File: src/rtl/micro_seq_pkg.sv
// Shared encodings for the microprogram sequencer: opcodes, stack ops, Y sources, R ops.
// Pure constants; no logic, no latency.
// Imported by micro_stack and micro_sequencer.
package micro_seq_pkg;

  localparam logic [3:0] OP_JZ   = 4'h0;
  localparam logic [3:0] OP_CJS  = 4'h1;
  localparam logic [3:0] OP_JMAP = 4'h2;
  localparam logic [3:0] OP_CJP  = 4'h3;
  localparam logic [3:0] OP_PUSH = 4'h4;
  localparam logic [3:0] OP_JSRP = 4'h5;
  localparam logic [3:0] OP_CJV  = 4'h6;
  localparam logic [3:0] OP_JRP  = 4'h7;
  localparam logic [3:0] OP_RFCT = 4'h8;
  localparam logic [3:0] OP_RPCT = 4'h9;
  localparam logic [3:0] OP_CRTN = 4'hA;
  localparam logic [3:0] OP_CJPP = 4'hB;
  localparam logic [3:0] OP_LDCT = 4'hC;
  localparam logic [3:0] OP_LOOP = 4'hD;
  localparam logic [3:0] OP_CONT = 4'hE;
  localparam logic [3:0] OP_TWB  = 4'hF;

  localparam logic [1:0] STK_HOLD  = 2'd0;
  localparam logic [1:0] STK_PUSH  = 2'd1;
  localparam logic [1:0] STK_POP   = 2'd2;
  localparam logic [1:0] STK_CLEAR = 2'd3;

  localparam logic [1:0] Y_UPC = 2'd0;
  localparam logic [1:0] Y_D   = 2'd1;
  localparam logic [1:0] Y_R   = 2'd2;
  localparam logic [1:0] Y_F   = 2'd3;

  localparam logic [1:0] R_HOLD = 2'd0;
  localparam logic [1:0] R_LOAD = 2'd1;
  localparam logic [1:0] R_DEC  = 2'd2;

endpackage

File: src/rtl/micro_stack.sv
// LIFO return-address stack with clear, saturating push (overwrites top) and guarded pop.
// Top-of-stack is combinational; updates land one cycle after the op.
// No backpressure: en=0 freezes contents, error events only pulse while en=1.
module micro_stack
  import micro_seq_pkg::*;
#(
  parameter int ADDR_W      = 12,
  parameter int STACK_DEPTH = 5
) (
  input  logic              clk,
  input  logic              rst_n,
  input  logic              en,
  input  logic [1:0]        op,
  input  logic [ADDR_W-1:0] din,
  output logic [ADDR_W-1:0] top,
  output logic              full,
  output logic              ovf_evt,
  output logic              udf_evt
);

  localparam int PTR_W = $clog2(STACK_DEPTH + 1);
  localparam int IDX_W = $clog2(STACK_DEPTH);

  logic [PTR_W-1:0]  cnt;
  logic [ADDR_W-1:0] mem [STACK_DEPTH];
  logic              empty;
  logic [IDX_W-1:0]  top_idx;
  logic [IDX_W-1:0]  wr_idx;

  assign empty   = (cnt == '0);
  assign full    = (cnt == PTR_W'(STACK_DEPTH));
  assign top_idx = IDX_W'(cnt - PTR_W'(1));
  // A push while full lands on the current top entry rather than growing.
  assign wr_idx  = full ? IDX_W'(STACK_DEPTH - 1) : IDX_W'(cnt);
  assign top     = empty ? '0 : mem[top_idx];

  assign ovf_evt = en && (op == STK_PUSH) && full;
  assign udf_evt = en && (op == STK_POP) && empty;

  always_ff @(posedge clk or negedge rst_n) begin
    if (!rst_n) begin
      cnt <= '0;
      for (int k = 0; k < STACK_DEPTH; k++) begin
        mem[k] <= '0;
      end
    end else if (en) begin
      case (op)
        STK_CLEAR: cnt <= '0;
        STK_PUSH: begin
          mem[wr_idx] <= din;
          if (!full) cnt <= cnt + PTR_W'(1);
        end
        STK_POP: begin
          if (!empty) cnt <= cnt - PTR_W'(1);
        end
        default: ;
      endcase
    end
  end

endmodule

File: src/rtl/micro_sequencer.sv
// Am2910-class next-address sequencer: opcode decode, Y mux, uPC, loop counter R, stack.
// Zero-cycle decode to y/enables; uPC, R, stack and flags update on the next rising edge.
// No backpressure: hold=1 freezes all state while y keeps tracking the inputs.
module micro_sequencer
  import micro_seq_pkg::*;
#(
  parameter int ADDR_W      = 12,
  parameter int CNT_W       = 12,
  parameter int STACK_DEPTH = 5
) (
  input  logic              clk,
  input  logic              rst_n,
  input  logic [3:0]        i,
  input  logic [ADDR_W-1:0] d,
  input  logic              cc_n,
  input  logic              ccen_n,
  input  logic              ci,
  input  logic              rld_n,
  input  logic              hold,
  input  logic              clr_err,
  output logic [ADDR_W-1:0] y,
  output logic              pl_n,
  output logic              map_n,
  output logic              vect_n,
  output logic              full_n,
  output logic              ovf,
  output logic              udf
);

  logic [ADDR_W-1:0] upc;
  logic [CNT_W-1:0]  r;
  logic [ADDR_W-1:0] stk_top;
  logic              stk_full;
  logic              ovf_evt;
  logic              udf_evt;

  logic              pass;
  logic              rz;
  logic [1:0]        y_src;
  logic              y_zero;
  logic [1:0]        stk_op;
  logic [1:0]        r_op;

  assign pass = ccen_n | ~cc_n;
  assign rz   = (r == '0);

  always_comb begin
    y_src  = Y_UPC;
    y_zero = 1'b0;
    stk_op = STK_HOLD;
    r_op   = R_HOLD;
    pl_n   = 1'b0;
    map_n  = 1'b1;
    vect_n = 1'b1;
    case (i)
      OP_JZ: begin
        y_zero = 1'b1;
        stk_op = STK_CLEAR;
      end
      OP_CJS: begin
        if (pass) begin
          y_src  = Y_D;
          stk_op = STK_PUSH;
        end
      end
      OP_JMAP: begin
        y_src = Y_D;
        pl_n  = 1'b1;
        map_n = 1'b0;
      end
      OP_CJP: begin
        if (pass) y_src = Y_D;
      end
      OP_PUSH: begin
        stk_op = STK_PUSH;
        if (pass) r_op = R_LOAD;
      end
      OP_JSRP: begin
        stk_op = STK_PUSH;
        y_src  = pass ? Y_D : Y_R;
      end
      OP_CJV: begin
        pl_n   = 1'b1;
        vect_n = 1'b0;
        if (pass) y_src = Y_D;
      end
      OP_JRP: begin
        y_src = pass ? Y_D : Y_R;
      end
      OP_RFCT: begin
        if (!rz) begin
          y_src = Y_F;
          r_op  = R_DEC;
        end else begin
          stk_op = STK_POP;
        end
      end
      OP_RPCT: begin
        if (!rz) begin
          y_src = Y_D;
          r_op  = R_DEC;
        end
      end
      OP_CRTN: begin
        if (pass) begin
          y_src  = Y_F;
          stk_op = STK_POP;
        end
      end
      OP_CJPP: begin
        if (pass) begin
          y_src  = Y_D;
          stk_op = STK_POP;
        end
      end
      OP_LDCT: begin
        r_op = R_LOAD;
      end
      OP_LOOP: begin
        if (pass) stk_op = STK_POP;
        else      y_src  = Y_F;
      end
      OP_CONT: ;
      OP_TWB: begin
        if (pass) begin
          stk_op = STK_POP;
        end else if (!rz) begin
          y_src = Y_F;
          r_op  = R_DEC;
        end else begin
          y_src  = Y_D;
          stk_op = STK_POP;
        end
      end
      default: ;
    endcase
  end

  always_comb begin
    y = upc;
    if (y_zero) begin
      y = '0;
    end else begin
      case (y_src)
        Y_D:     y = d;
        Y_R:     y = ADDR_W'(r);
        Y_F:     y = stk_top;
        default: y = upc;
      endcase
    end
  end

  micro_stack #(
    .ADDR_W      (ADDR_W),
    .STACK_DEPTH (STACK_DEPTH)
  ) u_stack (
    .clk     (clk),
    .rst_n   (rst_n),
    .en      (~hold),
    .op      (stk_op),
    .din     (upc),
    .top     (stk_top),
    .full    (stk_full),
    .ovf_evt (ovf_evt),
    .udf_evt (udf_evt)
  );

  assign full_n = ~stk_full;

  always_ff @(posedge clk or negedge rst_n) begin
    if (!rst_n) begin
      upc <= '0;
      r   <= '0;
      ovf <= 1'b0;
      udf <= 1'b0;
    end else if (!hold) begin
      upc <= y + ADDR_W'(ci);
      // External rld_n load wins over anything the opcode asks of R.
      if (!rld_n) begin
        r <= d[CNT_W-1:0];
      end else begin
        case (r_op)
          R_LOAD:  r <= d[CNT_W-1:0];
          R_DEC:   r <= r - CNT_W'(1);
          default: ;
        endcase
      end
      if (ovf_evt)      ovf <= 1'b1;
      else if (clr_err) ovf <= 1'b0;
      if (udf_evt)      udf <= 1'b1;
      else if (clr_err) udf <= 1'b0;
    end
  end

endmodule
File: config.mk
export PLATFORM = ihp-sg13g2
export DESIGN_NAME = micro_sequencer
export DESIGN_NICKNAME = d
export VERILOG_FILES = /design/src/rtl/micro_seq_pkg.sv /design/src/rtl/micro_stack.sv /design/src/rtl/micro_sequencer.sv
export SDC_FILE = /design/constraint.sdc
export NUM_CORES = 1
export LEC_CHECK = 0
export BUFFER_PORTS_ARGS = -buffer_cell sg13g2_buf_2
export CORE_UTILIZATION = 60
export CTS_BUF_LIST = sg13g2_buf_2 sg13g2_buf_4 sg13g2_buf_8
export DETAILED_ROUTE_END_ITERATION = 8
export PLACE_DENSITY = 0.93
export SYNTH_ARGS = -nofsm -noshare
export SYNTH_HDL_FRONTEND = slang
export SYNTH_SLANG_ARGS = --single-unit
File: constraint.sdc
create_clock -name clk -period 3.1 [get_ports clk]
set_input_delay 0.155 -clock clk [delete_from_list [all_inputs] [get_ports clk]]
set_output_delay 0.155 -clock clk [all_outputs]
set_load 0.01 [all_outputs]
File: ihp-sg13g2_excerpts/config.mk
# Some lines of ihp-sg13g2/config.mk
# A value set with ?= is a default, which the design's own settings replace.
export DONT_USE_CELLS += \
sg13g2_lgcp_1 \
sg13g2_sighold \
sg13g2_slgcp_1 \
sg13g2_dfrbp_2
export IO_PLACER_V ?= Metal2
export IO_PLACER_H ?= Metal3
export MIN_ROUTING_LAYER    ?= Metal2
export MAX_ROUTING_LAYER    ?= Metal5
File: ihp-sg13g2_excerpts/tech.lef
# Some lines of ihp-sg13g2/lef/sg13g2_tech.lef
LAYER Metal2
  TYPE ROUTING ;
  DIRECTION VERTICAL ;
  PITCH 0.48 ;
  WIDTH 0.20 ;
END Metal2
LAYER Metal3
  TYPE ROUTING ;
  DIRECTION HORIZONTAL ;
  PITCH 0.42 ;
  WIDTH 0.20 ;
END Metal3
LAYER Metal4
  TYPE ROUTING ;
  DIRECTION VERTICAL ;
  PITCH 0.48 ;
  WIDTH 0.20 ;
END Metal4
LAYER Metal5
  TYPE ROUTING ;
  DIRECTION HORIZONTAL ;
  PITCH 0.42 ;
  WIDTH 0.20 ;
END Metal5
# Some lines of ihp-sg13g2/lef/sg13g2_stdcell.lef
SITE CoreSite
  CLASS CORE ;
  SIZE 0.48 BY 3.78 ;
END CoreSite
File: ihp-sg13g2_excerpts/setRC.tcl
# Some lines of ihp-sg13g2/setRC.tcl
# kohm/um and pF/um, for estimates until the routed wires are extracted.
set_layer_rc -layer Metal2 -resistance 2.53519E-03 -capacitance 1.69121E-04
set_layer_rc -layer Metal3 -resistance 1.54329E-03 -capacitance 1.82832E-04
set_layer_rc -layer Metal4 -resistance 6.31424E-04 -capacitance 1.66454E-04
set_layer_rc -layer Metal5 -resistance 6.84051E-04 -capacitance 8.57431E-05
set_wire_rc -signal -resistance 2.07259E-03 -capacitance 1.73072E-04
set_wire_rc -clock -resistance 2.48603E-03 -capacitance 1.44812E-04
File: ihp-sg13g2_excerpts/cells.lib
/* Parts of the Liberty data used for synthesis and timing (excerpt, values as in the source).
   Cells: for some kinds of gate, the type with the most total area after synthesis (run 1). Some
   cells of the worst setup path after layout (run 1) are included. Some of that path's arcs have
   their delay table, with only the index points near the path's slews and loads. Where several
   tables fit an arc's edges, the slowest sets its delay; tables that set no delay on this path are
   left out. Further tables are examples, with their first few index points only. Everything else is
   left out. */
/* ihp-sg13g2/lib/sg13g2_stdcell_typ_1p20V_25C.lib */
library (sg13g2_stdcell_typ_1p20V_25C) {
  delay_model : table_lookup;
  capacitive_load_unit (1,pf);
  leakage_power_unit : "1pW";
  time_unit : "1ns";
  voltage_unit : "1V";
  nom_temperature : 25;
  nom_voltage : 1.2;
  operating_conditions (sg13g2_stdcell_typ_1p20V_25C) {
    process : 1;
    temperature : 25;
    voltage : 1.2;
  }
  power_lut_template (POWER_7x7ds1) {
    variable_1 : input_transition_time;
    variable_2 : total_output_net_capacitance;
  }
  lu_table_template (TIMING_DELAY_7x7ds1) {
    variable_1 : input_net_transition;
    variable_2 : total_output_net_capacitance;
  }
  power_lut_template (passive_POWER_7x1ds1) {
    variable_1 : input_transition_time;
  }
  cell (sg13g2_a221oi_1) {
    area : 14.5152;
    pin (Y) {
      direction : "output";
      function : "!((A1*A2)+(B1*B2)+C1)";
      max_capacitance : 0.3;
      timing () {
        related_pin : "B1";
        timing_sense : negative_unate;
        timing_type : combinational;
        when : "(A1 * !A2 * B2 * !C1)";
        cell_rise (TIMING_DELAY_7x7ds1) {
          index_1 ("0.174, 0.3294");
          index_2 ("0.001, 0.0234, 0.039");
          values ( \
            "0.141586, 0.351917, 0.490416", \
            "0.169938, 0.40228, 0.54362" \
          );
        }
      }
      timing () {
        related_pin : "B2";
        timing_sense : negative_unate;
        timing_type : combinational;
        when : "(A1 * !A2 * B1 * !C1)";
        cell_rise (TIMING_DELAY_7x7ds1) {
          index_1 ("0.0186, 0.0966, 0.174");
          index_2 ("0.001, 0.0234, 0.039");
          values ( \
            "0.107336, 0.3069, 0.444153", \
            "0.136267, 0.33759, 0.475176", \
            "0.157489, 0.364341, 0.502094" \
          );
        }
      }
    }
    pin (A1) {
      direction : "input";
      capacitance : 0.00296655;
    }
    pin (A2) {
      direction : "input";
      capacitance : 0.00300247;
    }
    pin (B1) {
      direction : "input";
      capacitance : 0.00292453;
    }
    pin (B2) {
      direction : "input";
      capacitance : 0.00302059;
    }
    pin (C1) {
      direction : "input";
      capacitance : 0.0028559;
    }
  }
  cell (sg13g2_a22oi_1) {
    area : 10.8486;
    cell_leakage_power : 138.865;
    pin (Y) {
      direction : "output";
      function : "!((A1*A2)+(B1*B2))";
      max_capacitance : 0.3;
    }
    pin (A1) {
      direction : "input";
      capacitance : 0.00310361;
    }
    pin (A2) {
      direction : "input";
      capacitance : 0.00309569;
    }
    pin (B1) {
      direction : "input";
      capacitance : 0.00303787;
    }
    pin (B2) {
      direction : "input";
      capacitance : 0.00301539;
    }
  }
  cell (sg13g2_buf_2) {
    area : 9.072;
    pin (X) {
      direction : "output";
      function : "A";
      max_capacitance : 0.6;
      timing () {
        related_pin : "A";
        timing_sense : positive_unate;
        timing_type : combinational;
        cell_fall (TIMING_DELAY_7x7ds1) {
          index_1 ("0.0966, 0.174");
          index_2 ("0.001, 0.0468");
          values ( \
            "0.0973287, 0.160149", \
            "0.121182, 0.185907" \
          );
        }
      }
    }
    pin (A) {
      direction : "input";
      capacitance : 0.00261926;
    }
  }
  cell (sg13g2_dfrbpq_1) {
    area : 48.9888;
    cell_leakage_power : 510.516;
    pin (Q) {
      direction : "output";
      function : "IQ";
      max_capacitance : 0.3;
      timing () {
        related_pin : "CLK";
        timing_sense : non_unate;
        timing_type : rising_edge;
        cell_fall (TIMING_DELAY_7x7ds1) {
          index_1 ("0.0186, 0.0966");
          index_2 ("0.001, 0.0234, 0.039");
          values ( \
            "0.154285, 0.209118, 0.243731", \
            "0.191894, 0.246853, 0.281603" \
          );
        }
      }
    }
    pin (CLK) {
      direction : "input";
      capacitance : 0.00276968;
      internal_power () {
        rise_power (passive_POWER_7x1ds1) {
          index_1 ("0.0186, 0.0966");
          values ( \
            "0.0110468, 0.0106605" \
          );
        }
      }
    }
    pin (D) {
      direction : "input";
      capacitance : 0.00141962;
    }
    pin (RESET_B) {
      direction : "input";
      capacitance : 0.00508666;
    }
    ff (IQ,IQN) {
      clear : "RESET_B'";
      clocked_on : "CLK";
      next_state : "D";
    }
  }
  cell (sg13g2_mux2_1) {
    area : 18.144;
    cell_leakage_power : 246.339;
    pin (X) {
      direction : "output";
      function : "(!S*A0)+(S*A1)";
      max_capacitance : 0.3;
      internal_power () {
        related_pin : "S";
        rise_power (POWER_7x7ds1) {
          index_1 ("0.0186, 0.0966, 0.174");
          index_2 ("0.001, 0.0234, 0.039");
          values ( \
            "0.00907677, 0.00945737, 0.00948487", \
            "0.00898543, 0.00934673, 0.00940513", \
            "0.00895423, 0.00924473, 0.00930633" \
          );
        }
      }
    }
    pin (A0) {
      direction : "input";
      capacitance : 0.00278055;
    }
    pin (A1) {
      direction : "input";
      capacitance : 0.00288461;
    }
    pin (S) {
      direction : "input";
      capacitance : 0.00505031;
    }
  }
  cell (sg13g2_nand4_1) {
    area : 10.8864;
    pin (Y) {
      direction : "output";
      function : "!(A*B*C*D)";
      max_capacitance : 0.3;
      timing () {
        related_pin : "D";
        timing_sense : negative_unate;
        timing_type : combinational;
        cell_fall (TIMING_DELAY_7x7ds1) {
          index_1 ("0.174, 0.3294");
          index_2 ("0.001, 0.0234, 0.039");
          values ( \
            "0.1265, 0.313436, 0.436884", \
            "0.15249, 0.354015, 0.480567" \
          );
        }
      }
    }
    pin (A) {
      direction : "input";
      capacitance : 0.00287103;
    }
    pin (B) {
      direction : "input";
      capacitance : 0.00301034;
    }
    pin (C) {
      direction : "input";
      capacitance : 0.00302907;
    }
    pin (D) {
      direction : "input";
      capacitance : 0.00299934;
    }
  }
  cell (sg13g2_nor2_1) {
    area : 7.2576;
    pin (Y) {
      direction : "output";
      function : "!(A+B)";
      max_capacitance : 0.3;
      timing () {
        related_pin : "B";
        timing_sense : negative_unate;
        timing_type : combinational;
        cell_fall (TIMING_DELAY_7x7ds1) {
          index_1 ("0.174, 0.3294, 0.6408, 1.263");
          index_2 ("0.001, 0.0234, 0.039");
          values ( \
            "0.0545436, 0.154157, 0.198188", \
            "0.0688692, 0.205559, 0.262306", \
            "0.0873237, 0.280785, 0.358076", \
            "0.10902, 0.384406, 0.495475" \
          );
        }
      }
    }
    pin (A) {
      direction : "input";
      capacitance : 0.00304068;
    }
    pin (B) {
      direction : "input";
      capacitance : 0.00291906;
    }
  }
}
# Yosys cells after proc, flatten, opt, wreduce, memory -nomap -nowiden
# Cells that the tools add are included.
[classes] n_addsub=4 order_cmp=3 eq_ne=26 muxes=38 n_bitwise=6 reduce_logical=22
[ops] cell="2-to-1 mux 12 bit" count=6
[ops] cell="bitwise mux 60 bit" count=1
[ops] cell="binary-select mux 12 bit (select 3 bit)" count=1
[ops] cell="demux 12 bit (select 3 bit)" count=1
[ops] cell="one-hot mux 12 bit (3 select lines)" count=1
[ops] cell="== test 4 bit, second input constant" count=7
[ops] cell="one-hot mux 12 bit (2 select lines)" count=1
[ops] cell="2-to-1 mux 2 bit" count=11
[ops] cell="== test 4 x 3 -> 1 bit, second input constant" count=4
[ops] cell="one-hot mux 2 bit (8 select lines)" count=1
[ops] cell="adder 12 x 1 -> 12 bit" count=1
[ops] cell="zero test 12 bit" count=1
[ops] cell="one-hot mux 2 bit (6 select lines)" count=1
[ops] cell="subtractor 12 x 1 -> 12 bit, second input constant" count=1
[ops] cell="== test 2 bit, second input constant" count=5
[ops] cell="2-to-1 mux 1 bit" count=9
[ops] cell="2-to-1 mux 3 bit" count=3
[ops] cell="one-hot mux 3 bit (3 select lines)" count=1
[ops] cell="== test 4 x 2 -> 1 bit, second input constant" count=2
[ops] cell=">= comparator 4 bit, second input constant" count=2
[ops] cell="inverter 3 -> 4 bit" count=2
[ops] cell="one-hot mux 2 bit (4 select lines)" count=1
[ops] cell="AND reduction 2 bit" count=4
[ops] cell="OR reduction 2 bit" count=4
[ops] cell="18 further kinds" count=28
[totals] register_bits=89 in_bits=24 out_inout_bits=18

# Logic depth before layout (Yosys ltp)
# Gate-level depths: netlist (run 1).
[depth] ltp_word=9 mapped_depth=13 mapped_depth_nobuf=9

# By module
# A second synthesis (run 1) with hierarchy kept.
[unflattened] hier_cells=515 hier_area_um2=9457.1
[modules_own_cells] module="micro_stack" n_inst=1 cells_per_inst=223 area_per_inst_um2=5433.6 seq_area_each_um2=3086.3
[modules_own_cells] module="micro_sequencer" n_inst=1 cells_per_inst=292 area_per_inst_um2=4023.5 seq_area_each_um2=1273.7

# Worst setup path after synthesis (run 1)
# OpenSTA, ideal clock, no wires.
[synth_path] path_kind="reg-to-reg" from="reg r[8]" to="reg upc[10]" arrival_time_ns=1.792 required_ns=2.978 slack_ns=1.186 stages_incl_launch_ff=13 path_buffers=3 synth_period_minus_slack_ns=1.914 path_cell_list="dfrbpq_1 nor4_1 nand4_1 buf_4 a221oi_1 buf_4 and2_2 buf_8 a221oi_1 nor4_2 nand4_1 mux2_1 mux2_1"
[synth_via] elab_chain_len=8
[synth_rtl] element="start: declaration" line="micro_sequencer.sv:31" text="logic [CNT_W-1:0] r;"
[synth_rtl] element="start signal: assignment" line="micro_sequencer.sv:180" text="r <= d[CNT_W-1:0];"
[synth_rtl] element="start signal: assignment" line="micro_sequencer.sv:183" text="R_LOAD: r <= d[CNT_W-1:0];"
[synth_rtl] element="start signal: assignment" line="micro_sequencer.sv:184" text="R_DEC: r <= r - CNT_W'(1);"
[synth_rtl] element="zero test 12 bit" line="micro_sequencer.sv:45" text="assign rz = (r == '0);"
[synth_rtl] element="2-to-1 mux 2 bit" line="micro_sequencer.sv:127" text="end else if (!rz) begin"
[synth_rtl] element="2-to-1 mux 2 bit" line="micro_sequencer.sv:125" text="if (pass) begin"
[synth_rtl] element="one-hot mux 2 bit (8 select lines)" line="micro_sequencer.sv:55" text="case (i)"
[synth_rtl] element="== test 2 bit or == test 2 x 1 -> 1 bit (tied branches)" line="micro_sequencer.sv:144" text="case (y_src)"
[synth_rtl] element="one-hot mux 12 bit (3 select lines) *" line="micro_sequencer.sv:144"
[synth_rtl] element="2-to-1 mux 12 bit *" line="micro_sequencer.sv:141" text="if (y_zero) begin"
[synth_rtl] element="adder 12 x 1 -> 12 bit *" line="micro_sequencer.sv:177" text="upc <= y + ADDR_W'(ci);"
[synth_rtl] element="end signal: assignment" line="micro_sequencer.sv:177"
[synth_rtl] element="end: declaration" line="micro_sequencer.sv:30" text="logic [ADDR_W-1:0] upc;"
# Mark *: on every way between the ends. The rest lies on a longest branch, timed or not.
# A chain may end at the register's enable or synchronous reset.

# Worst setup path in the final report (run 1)
[layout_path] from="reg r[8]" to="out y[3]"
[layout_via] elab_chain_len=7
[layout_rtl] element="zero test 12 bit *" line="micro_sequencer.sv:45"
[layout_rtl] element="2-to-1 mux 2 bit" line="micro_sequencer.sv:127"
[layout_rtl] element="2-to-1 mux 2 bit" line="micro_sequencer.sv:125"
[layout_rtl] element="one-hot mux 2 bit (8 select lines) *" line="micro_sequencer.sv:55"
[layout_rtl] element="== test 2 bit or == test 2 x 1 -> 1 bit (tied branches)" line="micro_sequencer.sv:144"
[layout_rtl] element="one-hot mux 12 bit (3 select lines) *" line="micro_sequencer.sv:144"
[layout_rtl] element="2-to-1 mux 12 bit *" line="micro_sequencer.sv:141"
[layout_rtl] element="end: declaration" line="micro_sequencer.sv:21" text="output logic [ADDR_W-1:0] y,"
# Marks and branches as above.

# Cells and area after synthesis (run 1), for the excerpt's cell types
[synth_cell_usage] cell="dfrbpq_1" count=89 total_area_um2=4360.0
[synth_cell_usage] cell="mux2_1" count=98 total_area_um2=1778.1
[synth_cell_usage] cell="a22oi_1" count=42 total_area_um2=455.6
[synth_cell_usage] cell="nor2_1" count=24 total_area_um2=174.2
[synth_cell_usage] cell="a221oi_1" count=7 total_area_um2=101.6
[synth_cell_usage] cell="buf_2" count=7 total_area_um2=63.5
[synth_cell_usage] cell="nand4_1" count=3 total_area_um2=32.7
[synth_cell_usage] cell="types not in the excerpt (30)" count=291 total_area_um2=2739.7
[synth_cell_usage] cell="total" count=561 total_area_um2=9705.5

# Cell delays on the worst setup path of the routed design (run 1)
# With extracted wires. A load is pins plus wire; the timer also models wire resistance, so a delay can differ from the table's value at that load.
[layout_path_start] path_kind="reg-to-output" launch_clk_at_ns=0.3363
[layout_path_arcs] cell="dfrbpq_1" pins="CLK to Q" edge_in_out="rise to fall" wire_delay_in_ns=0.0000 in_slew_ns=0.0354 output_load_pF=0.0253 cell_delay_ns=0.2212 out_arrival_ns=0.5575
[layout_path_arcs] cell="nor4_1" pins="A to Y" edge_in_out="fall to rise" wire_delay_in_ns=0.0003 in_slew_ns=0.0833 output_load_pF=0.0111 cell_delay_ns=0.2571 out_arrival_ns=0.8148
[layout_path_arcs] cell="nand4_1" pins="D to Y" edge_in_out="rise to fall" wire_delay_in_ns=0.0002 in_slew_ns=0.2369 output_load_pF=0.0209 cell_delay_ns=0.3084 out_arrival_ns=1.1235
[layout_path_arcs] cell="a221oi_1" pins="B1 to Y" edge_in_out="fall to rise" wire_delay_in_ns=0.0003 in_slew_ns=0.2641 output_load_pF=0.0196 cell_delay_ns=0.3435 out_arrival_ns=1.4672
[layout_path_arcs] cell="buf_1" pins="A to X" edge_in_out="rise to rise" wire_delay_in_ns=0.0002 in_slew_ns=0.3053 output_load_pF=0.0194 cell_delay_ns=0.1851 out_arrival_ns=1.6525
[layout_path_arcs] cell="buf_1" pins="A to X" edge_in_out="rise to rise" wire_delay_in_ns=0.0003 in_slew_ns=0.0903 output_load_pF=0.0312 cell_delay_ns=0.1681 out_arrival_ns=1.8208
[layout_path_arcs] cell="a22oi_1" pins="A1 to Y" edge_in_out="rise to fall" wire_delay_in_ns=0.0004 in_slew_ns=0.1330 output_load_pF=0.0060 cell_delay_ns=0.1111 out_arrival_ns=1.9323
[layout_path_arcs] cell="a221oi_1" pins="B2 to Y" edge_in_out="fall to rise" wire_delay_in_ns=0.0001 in_slew_ns=0.0773 output_load_pF=0.0240 cell_delay_ns=0.3351 out_arrival_ns=2.2676
[layout_path_arcs] cell="nor2_1" pins="B to Y" edge_in_out="rise to fall" wire_delay_in_ns=0.0003 in_slew_ns=0.3525 output_load_pF=0.0140 cell_delay_ns=0.1515 out_arrival_ns=2.4194
[layout_path_arcs] cell="buf_2" pins="A to X" edge_in_out="fall to fall" wire_delay_in_ns=0.0003 in_slew_ns=0.1152 output_load_pF=0.0126 cell_delay_ns=0.1191 out_arrival_ns=2.5387
[layout_path_end] arrival_time_ns=2.5388 required_ns=2.9450 slack_ns=0.4062

==> out/results.txt, run 1 <==
The run finished, with violations left. The final reports fail on fanout limit. The net count after synthesis came out at 585. Across the placement rows, the number of tap cells is 0. The tools report the wire length of the first global-routing pass as 29,100 um.

The worst pin sits at a relative slew slack of 71.4%. After legalization and detailed placement, the total HPWL measured 14,000 um. Setup repair after global routing left no endpoint under its margin. The tools report the endpoint class of the critical path as an output pin. The tools report the worst setup path startpoint as r[8]$_DFFE_PN0P_.

The worst path uses 86.9% of the clock period. The max capacitance violation total came out at 0. Dividing the detail-routed wire length by the instance count gives 28.8 um. Worst path required time: 2.94 ns. The number of clock buffers added by TritonCTS is 17.

The boundary pin count was 42; the global-route track usage on Metal2 was 24.7%. The tools report the arrival time reported for the critical path endpoint as 2.54 ns. The logs give 0 for the DRC violation count after routing and 89 for the clock sink count. For this block, the initial DRC count from the detailed router was 217. After synthesis, the cell types taking the most area are dfrbpq_1 (45%), mux2_1 (18%), a22oi_1 (4.7%), o21ai_1 (4.3%), buf_1 (2.9%). The tools report the via count of the first global-routing pass as 4,435. In the detailed route, the total length drawn on Metal4 is 968 um. For this run, global-route usage on Metal3 was measured as 14.3%. The H-tree was split into 4 levels. The clock passes through at most 2 buffers. After the flow finishes, the layout carries non-filler instances totaling 626. For this design the static power due to leakage is 408 nW. After clock tree synthesis, the repair step resized 0 gates.

For the wire length on Metal2, the log shows 9470 um. Traced cell by cell, the critical path runs through nor4_1, nand4_1, a221oi_1, buf_1, buf_1, a22oi_1, a221oi_1, nor2_1, buf_2. The floorplan step defined a die boundary enclosing 26,300 um^2.

The share of layout cells above drive strength 1 came out at 10.9%. In the final timing run, aggregate negative setup slack is 0 ns. The largest family of logic cells by synthesized area was multiplexers. The cell type of the slowest stage on the worst timing path was a221oi_1. The number of placement rows is 33, and the max-fanout violation count is 1. The core region is 15,800 um^2. The area fraction in and, or, nand and nor cells after synthesis was 14.6%; the reg2reg setup slack was 0.51 ns.

Once detail routing completed, the nets flagged for antenna violations numbered 0. Minimum setup slack after placement: 0.600 ns. The most common cell in the synthesized netlist is mux2_1. In this run the worst path has a maximum fanout of 8. Buffers placed on the I/O ports in this run total 41. The initial utilization of the core area, before any placement, comes to 61.4%.

Clock-pin slew was measured on the worst setup and hold paths at 0.04 ns. In the routed layout, each cell is associated on average with a via count of 7.16. Buffers added to address setup during post-CTS repair amount to 0.

For the final database, setup skew stands at 0.00416 ns. The logs give 600 for the number of cells in the design after placement and 4.17 mV for the worst voltage drop across the vdd grid. Wire segments on Metal3 add up to 7610 um in the final route. The tree is rooted in a buf_4. The path class of the tightest hold or removal check is primary input to asynchronous set/reset pin. The tools report the worst setup slack after layout as 0.406 ns. The final layout contains routed wiring with a total length of 18,000 um. The routed layout has 4,481 vias. Multiplexer cells account for 18.5% of the synthesized area.

The largest net degree at the start of global routing is 17, and the die span in y is 162 um. The post-synthesis compound-gate area fraction was 13.7%; the number of instances in the synthesized netlist was 561. The die span in x is 162 um, and the combined buffer and inverter count along the critical path is 3.

The count of antenna diodes in the layout was 0. Grouping stages by cell kind, the critical path spends the most delay in compound AO/OA/AOI/OAI gates. Based on the critical path, the design can be clocked at up to 371 MHz. The fraction of synthesized cell area in xor and xnor cells is 0.449%, and the first-pass iteration count of the detailed router is 5. The filler cell count was 749. The clock period minus final worst setup slack is 2.69 ns, and the growth of design area from synthesis to finish is 6.54%. For the pin with the worst max-slew slack, the measured transition is 0.717 ns. For the final weighted congestion of routability-driven global placement, the log shows 0.511.

The register bit total from synthesis works out to 89. The category of the worst setup path launch point was a register. The most area-hungry cell type in the Yosys netlist is dfrbpq_1. The run gives 0.259% as the Metal4 track demand over resource. Setup violations remaining at the end of the flow were counted as 0.

For this run, the slowest stage of the critical path takes 0.34 ns. The total number of nets in the final design was 645; the later-pin clock latency in the skew report was 0.34 ns. Reg-to-reg critical path startpoint: r[8]$_DFFE_PN0P_. The synthesized netlist contains 37 unique library cells.

For this run, the total global-route usage over all layers was measured as 9.50%. The average cell area after synthesis was 17.3 um^2. Counting instances in the post-synthesis netlist gives the leading cell types as mux2_1 (98), dfrbpq_1 (89), o21ai_1 (46). Initial antenna violation count: 0. Power spread over the standard cell area amounts to 323 nW/um^2. The total congestion overflow after global routing was 0. After synthesis the cells add up to 9710 um^2.

The kind of critical path is register to output pin. The number of failing hold endpoints at the final stage was 0. TritonCTS built the clock tree. The share of the synthesized area in the top cell type was 44.9%; the proportion of synthesized chip area in sequential cells was 44.9%. Among all flip-flop cells after synthesis, the most frequent one is dfrbpq_1. The max-slew violation total from the final report is 0, and the count of warnings emitted by yosys is 1. The most heavily used metal layer in global routing is Metal2.
[area by class of cell]
class                           instances  area [um^2]  share of cell area [%]
Clock buffer                           17          392                    3.79
Timing Repair Buffer                  101          827                    8.00
Multi-Input combinational cell        388         4590                    44.4
Inverter                               24          131                    1.26
Clock inverter                          7         38.1                   0.368
Sequential cell                        89         4360                    42.2
[per-stage QoR]
stage / utilization (%) / instance area, um^2 / total power [mW] / hold slack (ns)
2_1_floorplan: - / 9710 / 2.49 / 0.252
4_1_cts: 65.2 / 10300 / 3.34 / 0.00917
6_report: 65.4 / 10300 / 3.34 / 0.0327
3_3_place_gp: 62.5 / 9880 / 2.61 / 0.273
5_1_grt: 65.4 / 10300 / 3.46 / 0.00787
3_5_place_dp: 62.5 / 9880 / 2.65 / 0.284
[sequential cells by signal, indices dropped and copies added, names as in the netlist]
signal	cells
ovf	1
r	12
u_stack.cnt	3
u_stack.mem	60
udf	1
upc	12
[final timing paths]
path / end / cells past startpoint
max: y[3] / 9
min: upc[2]$_DFFE_PN0N_ / 1
max reg2reg: upc[10]$_DFFE_PN0N_ / 11
min reg2reg: udf$_DFFE_PN0P_ / 2
max in group asynchronous: u_stack.mem[46]$_DFFE_PN0P_ / 5
min in group clk: upc[0]$_DFFE_PN0N_ / 3
[metal layers]
layer / up-vias / part of all wire (%)
Metal5: - / 0
Metal4: 0 / 5.4
Metal3: 189 / 42
Metal2: 2117 / 52
Metal1: 2175 / -
[placed cells by master, fill, tap and decap left out, types with 5 or more instances in the layout]
master	n
a21o_1	18
a21oi_1	14
a221oi_1	7
a22oi_1	42
and2_1	18
buf_1	57
buf_2	42
buf_8	16
dfrbpq_1	89
inv_1	31
mux2_1	98
nand2_1	38
nand2b_1	12
nand3_1	10
nor2_1	24
nor2b_1	5
nor3_1	24
o21ai_1	46
[logic make-up after synthesis]
group | after synthesis
xor gates and xnor gates | 3
buffers and inverters | 84
AOI/OAI and AO/OA | 127
and+or+nand+nor | 159
DFF | 89
muxes | 99
[report_power, final]
part	internal (mW)	switching (mW)
clock	0.396	0.290
combinational	0.295	0.268
sequential	1.94	0.147
total	2.63	0.705
[what timing repair did]
item,4_1_cts,5_1_grt
hold endpoints to repair,0,2
endpoints found under the setup margin,0,0
hold buffers,0,2
(Power assumes the default switching activity.)
==> inputs of run 2 (changes only) <==
--- a/config.mk
+++ b/config.mk
@@ -5,6 +5,7 @@
 export SDC_FILE = /design/constraint.sdc
 export NUM_CORES = 1
 export LEC_CHECK = 0
+export ABC_AREA = 1
 export BUFFER_PORTS_ARGS = -buffer_cell sg13g2_buf_2
 export CORE_UTILIZATION = 60
 export CTS_BUF_LIST = sg13g2_buf_2 sg13g2_buf_4 sg13g2_buf_8
==> run 2 against run 1 <==
Effect of this change:
- the run still ends with fanout limit unresolved
- largest power group unchanged
- total power up 10%
- flip-flop and latch count is the same
- largest cell class is now flip-flops and latches
- critical path type is now register to register
- final cell count up 12%
==> out/results.txt, run 2 <==
Dividing the detail-routed via count by the number of cells gives 6.81. The H-tree was split into 4 levels. The flip-flop count of the largest register, all copies and words added came out at 60. Power comes to 3.67 mW. For the total routed wirelength, the log shows 17,800 um. The critical path is of the register to register type. The most common cell in the synthesized netlist is nand2_1. The library cells used most frequently in the layout, excluding fill and tap cells, are nand2_1 (130), o21ai_1 (118), dfrbpq_1 (89). The max-slew violation total from the final report is 0, and the worst voltage drop across the vdd grid is 4.80 mV. The run gives 82.9% as the tightest slew margin relative to the limit.

The mapped netlist covers 8810 um^2. Traced cell by cell, the critical path runs through nor2_2, nand3_1, nor4_2, nand4_1, buf_4, nand2_2, nand2_2, nor2_2, buf_1, nand2_1, o21ai_1, a21oi_1, a21oi_2, nand4_1, nor4_2, nand2_1, nand2_1, nand3_1, o21ai_1. Compared with the post-synthesis result, the final layout area differs by 10.7%. The first-pass iteration count of the detailed router was 5; the average cell area after synthesis was 14.3 um^2. The critical path contains buffers and inverters numbering 2 combined. The die covers 24,400 um^2.

The clock slew at the register clock pins of the worst setup and hold paths works out to 0.04 ns. Timing would allow up to 347 MHz. The post-route netlist has 11.3% of its cells at a drive strength greater than 1. For this design the ratio of total power to cell area is 377 nW/um^2. The wire length of the first global-routing pass is 28,500 um. Port buffering added 41 buffers. Synthesis produced 615 cells. For the final HPWL from detailed placement, the log shows 13,400 um. The largest registers in the layout are u_stack.mem x60, r x12, upc x12.

TritonCTS built the clock tree. The run gives 0.00650 ns as the largest clock skew in the final design. The tools report the count of nets left with antenna violations after detail routing as 0. The category of the worst setup path launch point is a register. The flow ran to the end, but the final reports show violations. The die span in x came out at 156 um. The run gives 62.4% as the effective utilization at floorplan. The dominant delay contributor by cell family on the critical path was simple AND/OR/NAND/NOR gates. Final hold analysis gives a worst-case slack of 0.0245 ns.

Clock period minus final worst setup slack: 2.88 ns. The maximum single-stage delay on the critical path is 0.29 ns, and the number of tapcells is 0. The proportion of synthesized chip area in sequential cells was 49.5%. The most used flip-flop cell after synthesis was dfrbpq_1. The tools report the final weighted congestion of routability-driven global placement as 0.477.

For this design the static power due to leakage is 338 nW. Counting instances in the post-synthesis netlist gives the leading cell types as nand2_1 (130), o21ai_1 (118), dfrbpq_1 (89). At the pin with the least slew margin, the transition time is 0.430 ns. The run gives 3.31 ns as the worst path required time. The count of cell types in the netlist came out at 30. The endpoint class of the critical path is a register.

The DRC violation count after routing is 0. The number of failing hold endpoints at the final stage was 0. The floorplan has 31 rows. After detailed routing, the average wire length per cell comes to 25.4 um. In this run, placement finished with an instance count of 675. Of the post-synthesis cell area, the dominant cell type holds 49.5%.

Gates resized during post-CTS repair numbered 0. Setup repair after global routing left no endpoint under its margin. The clock drives 89 sinks. The highest net fanout along the worst path works out to 8. The checks that failed: fanout limit. On the critical path, the stage with the largest delay is an instance of nand4_1.

Across every metal layer, demand over resource in global routing totals 9.94%. The filler cell count was 627. Entering global routing, the biggest net connects 17 pins. The die is 156 um tall. The initial antenna violation count was 0; the max capacitance violation total was 0.

The net count after synthesis came out at 639. Most common cell after layout, fill and taps aside: nand2_1. For the number of cells in the finished layout apart from fillers, the log shows 701. Counting the buffers created by CTS gives 17. The logs give 0 for the total congestion overflow after global routing and 1 for the count of warnings emitted by yosys.

For the worst setup path, the data arrival time is 3.09 ns. The number of antenna diodes in the final layout is 0. In the final design database the tool counted 720 nets.

The most area-hungry cell type in the Yosys netlist is dfrbpq_1. Synthesis inferred 89 register bits. The number of failing setup endpoints in the final timing report was 0. The run gives 514 as the iteration-0 DRC count of the detailed router. The logs give 14,100 um^2 for the area inside the core boundary and 2 for the number of buffers on the longest clock path. For the later-pin clock latency in the skew report, the log shows 0.34 ns. The tools report the boundary pin count as 42. Cell at the root of the clock tree: buf_4. The worst hold path belongs to the class primary input to register. u_stack.mem holds more flip-flops than any other register.

The run gives 4,551 as the via count of the first global-routing pass. The final critical path takes up 93.0% of the cycle. After synthesis, the cell types taking the most area are dfrbpq_1 (50%), o21ai_1 (12%), nand2_1 (11%), nor2_1 (4.0%), a22oi_1 (3.6%). For this block, the via count after detailed routing is 4,774. The max-fanout violation count came out at 1.

Counting stages on the worst path, the most repeated cell is nand2_1. Summed over all failing endpoints, the final setup total negative slack is 0 ns.
[run 2: final cells by class]
class                      count  area, um^2  share of cell area [%]
inverter                      59         327                    3.35
sequential                    89        4360                    44.7
timing repair buffer          92         758                    7.78
clock buffer                  17         392                    4.02
multi-input combinational    437        3870                    39.7
clock inverter                 7        38.1                   0.391
[run 2: timing repair]
action                                  CTS  global route
hold endpoints to repair                  1             0
endpoints found under the setup margin    0             6
hold buffers                              1             0
setup buffers                             0             1
[run 2: final timing paths]
path / start / to / slack (ns) / cells past startpoint
worst min register to register: u_stack.mem[23]$_DFFE_PN0P_ / u_stack.mem[23]$_DFFE_PN0P_ / 0.29 / 2
worst max-delay path: r[0]$_DFFE_PN0P_ / upc[10]$_DFFE_PN0N_ / 0.22 / 19
max in group asynchronous: rst_n / u_stack.mem[15]$_DFFE_PN0P_ / 2.02 / 5
min in group asynchronous: rst_n / r[11]$_DFFE_PN0P_ / 0.04 / 1
worst max register to register: r[0]$_DFFE_PN0P_ / upc[10]$_DFFE_PN0N_ / 0.22 / 19
worst min-delay path: d[2] / r[2]$_DFFE_PN0P_ / 0.02 / 3
[run 2: metrics by stage]
| stage | util, % | setup WS, ns | instance area (um^2) |
|---|---|---|---|
| floorplan | - | 0.939 | 8810 |
| global placement | 65.8 | 0.497 | 9280 |
| detailed placement | 65.8 | 0.204 | 9280 |
| CTS | 68.9 | 0.169 | 9730 |
| global route | 69.0 | 0.0240 | 9750 |
| finish | 69.0 | 0.216 | 9750 |
[run 2: cells by family (layout without fill, tap and decap cells)]
logic type / count (synthesis) / in the layout / share of synthesized area (%)
AOI/OAI and AO/OA: 187 / 187 / 20.6
and+or+nand+nor: 247 / 247 / 22.8
buffers and inverters: 89 / 175 / 6.53
DFF: 89 / 89 / 49.5
xor gates and xnor gates: 3 / 3 / 0.495
[run 2: worst min-delay path: cells and delay by family]
| family | cells | cell delay (ns) |
|---|---|---|
| buffers and inverters | 1 | 0.07 |
| AO/OA/AOI/OAI | 1 | 0.06 |
| AND/OR/NAND/NOR | 1 | 0.04 |
[run 2: routing by layer]
layer	vias up	part of all wire (%)	routed length, um	GRT usage [%]
Metal5	-	0.25	45	0
Metal2	2216	51	9130	26.2
Metal4	10	6.5	1170	0.0749
Metal3	242	42	7500	14.8
Metal1	2306	-	-	-
[run 2: power by group]
part | internal, mW | switching [mW]
Combinational | 0.269 | 0.490
Clock | 0.396 | 0.295
Sequential | 2.08 | 0.143
==> inputs of run 3 (changes only) <==
--- a/config.mk
+++ b/config.mk
@@ -7,10 +7,12 @@
 export LEC_CHECK = 0
 export ABC_AREA = 1
 export BUFFER_PORTS_ARGS = -buffer_cell sg13g2_buf_2
-export CORE_UTILIZATION = 60
+export CELL_PAD_IN_SITES_DETAIL_PLACEMENT = 0
+export CELL_PAD_IN_SITES_GLOBAL_PLACEMENT = 1
+export CORE_UTILIZATION = 52
 export CTS_BUF_LIST = sg13g2_buf_2 sg13g2_buf_4 sg13g2_buf_8
 export DETAILED_ROUTE_END_ITERATION = 8
-export PLACE_DENSITY = 0.93
+export PLACE_DENSITY = 0.95
 export SYNTH_ARGS = -nofsm -noshare
 export SYNTH_HDL_FRONTEND = slang
 export SYNTH_SLANG_ARGS = --single-unit
==> run 3 against run 2 <==
Effect of this change:
- the run still ends with fanout limit unresolved
- flip-flop and latch count unchanged
- worst setup slack improved by 0.13 ns
- register-to-register slack improved by 0.13 ns
- fmax increased by 4.7%
- non-clock buffer count unchanged
- via count decreased by 5.9%
- clock-buffer cell count unchanged
- first-iteration DRC count decreased by 36%
==> out/results.txt, run 3 (synthesis gave the netlist of run 2 again) <==
The max capacitance violation total is 0, and the initial antenna violation count is 0. The reg2reg setup slack was 0.35 ns. More flip-flops sit in one register than any other, and that register is u_stack.mem. The worst hold path begins at d[11].

The number of failing hold endpoints at the final stage is 0. The tightest min-delay check is of the primary input to register type. The most critical setup path has its startpoint at r[0]$_DFFE_PN0P_.

The largest net degree at the start of global routing is 17. The most common cell after layout, fill and taps aside was nand2_1. Static timing analysis puts the maximum clock frequency at 363 MHz.

Clock-pin slew was measured on the worst setup and hold paths at 0.04 ns. At the end of the flow, the number of nets in the layout was 720. Relative to the synthesized area, the layout overhead comes to 10.6%. The number of buffers and inverters on the critical path is 2.

The sequential cells in the finished layout cover a total of 4360 um^2. The tools report the first-pass iteration count of the detailed router as 4. For the worst setup path, the data required time is 3.30 ns.

The average wire per cell in the routed design is 24.5 um, and the areal power density over the cells is 375 nW/um^2. Global routing used 8.90% of the available tracks. The tools report the tightest slew margin relative to the limit as 84.6%. The flow inserted 0 tap cells.

Sequential cells account for 60.6% of the total power. The final design utilization came out at 58.5%. The final layout contains routed wiring with a total length of 17,200 um. The max-slew violation total from the final report was 0; the die span in y was 165 um. The clock network burns 19.0% of the power.

The final weighted congestion of routability-driven global placement was 0.497; the share of the cycle needed by the critical path after routing was 88.8%. The library cells used most frequently in the layout, excluding fill and tap cells, are nand2_1 (130), o21ai_1 (118), dfrbpq_1 (89). TritonCTS built the clock tree. Fill cells in the final layout number 943. For the number of failing setup endpoints in the final timing report, the log shows 0. The via count of the first global-routing pass was 4,632. Setup repair after global routing left no endpoint under its margin. Counting every sink on the clock net gives 89. Measured along the x axis, the die boundary spans 165 um. Once the floorplan was initialized, standard cells occupied 52.9% of the core. In the routed layout, each cell is associated on average with a via count of 6.41.

The number of antenna diodes in the final layout is 0. The max-fanout violation count is 1. The run finished, with violations left.

In this run the count of I/O pins placed on the die edge is 42. The internal portion of the total power is 2.74 mW. Detailed placement finished with a half-perimeter wire length of 13,300 um. The share of layout cells above drive strength 1 is 11.4%, and the number of buffers added by the clock tree synthesis step is 17. The register with the most flip-flops in the layout has 60 of them. After floorplanning, the core was divided into 34 placement rows. The logic gate share of total power came out at 20.4%.

The critical path goes through nor2_2, nand3_1, nor4_2, nand4_1, buf_4, nand2_2, nand2_2, nor2_2, buf_1, nand2_1, o21ai_1, a21oi_1, a21oi_2, nand4_1, nor4_2, nand2_1, nand2_1, nand3_1, o21ai_1. On the critical path, the stage with the largest delay is an instance of nand4_1. The analysis attributes to cell leakage a power of 472 nW. The overall power consumption is 3.65 mW.

For this run, design rule violations remaining after detail routing come to 0. The largest registers in the layout are u_stack.mem x60, r x12, upc x12. The total congestion overflow after global routing is 0. In this design, the largest share of critical-path delay is due to simple AND/OR/NAND/NOR gates. The endpoint class of the critical path was a register. The tightest hold path in the finished design has a slack of 0.0184 ns.

Following the worst setup path forward leads to its endpoint at upc[10]$_DFFE_PN0N_. The critical path is of the register to register type. The switching part of the total was 24.9%; the CTS H-tree depth was 4. The tools report the category of the worst setup path launch point as a register. Arrival time reported for the critical path endpoint: 2.95 ns. In this design, the critical path's most frequently occurring cell is nand2_1. The run gives 0 ns as the sum of negative setup slack. For this design the total switching power over the nets is 910 uW. The detail route stage leaves a number of antenna-violating nets equal to 0. Reg-to-reg critical path startpoint: r[0]$_DFFE_PN0P_.

The quantity of hold-fixing buffers added after cts was 0; the highest net fanout along the worst path was 8. The later-pin clock latency in the skew report was 0.33 ns; the actual transition at the worst max-transition pin was 0.385 ns. The number of buffers on the longest clock path was 2; the wire length of the first global-routing pass was 28,300 um. The maximum single-stage delay on the critical path is 0.28 ns.

The worst register-to-register path ends at upc[10]$_DFFE_PN0N_. The run gives 9290 um^2 as the area of placed instances. The run gives 3870 um^2 as the area of the multi-input gates.

The final route contains 4,491 vias. For the iteration-0 DRC count of the detailed router, the log shows 330. In this run the number of cells on the critical path is 19. The final reports fail on fanout limit. The post-route standard cell area excluding fillers is 9740 um^2, and the clock period minus final worst setup slack is 2.75 ns. The worst voltage drop across the vdd grid is 5.69 mV. The number of input and output port buffers inserted is 41, and the area of the die is 27,300 um^2.

The number of cells on the worst reg-to-reg path is 19, and the area inside the core boundary is 16,700 um^2. The tree is rooted in a buf_4. Clock skew on the completed layout was measured at 0.00692 ns.
==> run 3: tightest hold or removal path, delay by kind of cell <==
family / cells / cell delay (ns)
and+or+nand+nor: 1 / 0.04
buffers and inverters: 1 / 0.06
AOI/OAI and AO/OA: 1 / 0.05
==> run 3: layout make-up <==
cell class,instances,share of cell area [%]
Clock inverter,7,0.391
Clock buffer,17,4.02
Timing Repair Buffer,92,7.71
Multi-Input combinational cell,437,39.7
Sequential cell,89,44.8
Inverter,59,3.35
==> run 3: stage by stage <==
stage / setup slack, ns / instances
2_1_floorplan: 0.939 / 615
3_5_place_dp: 0.268 / 676
4_1_cts: 0.246 / 700
5_1_grt: 0.0941 / 701
6_report: 0.347 / 701
3_3_place_gp: 0.468 / 676
==> run 3: how the worst min path moves through the flow <==
stage	to	slack (ns)	cells after the start
2_1_floorplan	ovf$_DFFE_PN0P_	0.25	0
3_3_place_gp	u_stack.mem[2]$_DFFE_PN0P_	0.28	2
3_5_place_dp	u_stack.mem[19]$_DFFE_PN0P_	0.28	2
4_1_cts	r[11]$_DFFE_PN0P_	0.004	3
5_1_grt	r[11]$_DFFE_PN0P_	0.001	3
6_report	r[11]$_DFFE_PN0P_	0.02	3
==> run 3: per-layer routing <==
metal | global-route usage (%) | vias up | wire (um)
Metal3 | 14.2 | 85 | 7660
Metal4 | 0.0846 | 0 | 527
Metal5 | 0 | - | 0
Metal1 | - | 2311 | -
Metal2 | 22.2 | 2095 | 8980
==> run 3: power by group through the flow <==
stage | Clock, mW | Combinational [mW] | Sequential, mW
finish | 0.692 | 0.746 | 2.21
global route | 0.746 | 0.845 | 2.24
CTS | 0.701 | 0.743 | 2.21
detailed placement | 0 | 0.733 | 2.23
global placement | 0 | 0.711 | 2.21
floorplan | 0 | 0.525 | 2.18
==> run 3: what timing repair did <==
action / in CTS / in global routing
setup buffers: 0 / 1
resized for setup: 0 / 0
setup endpoints to repair: 0 / 3
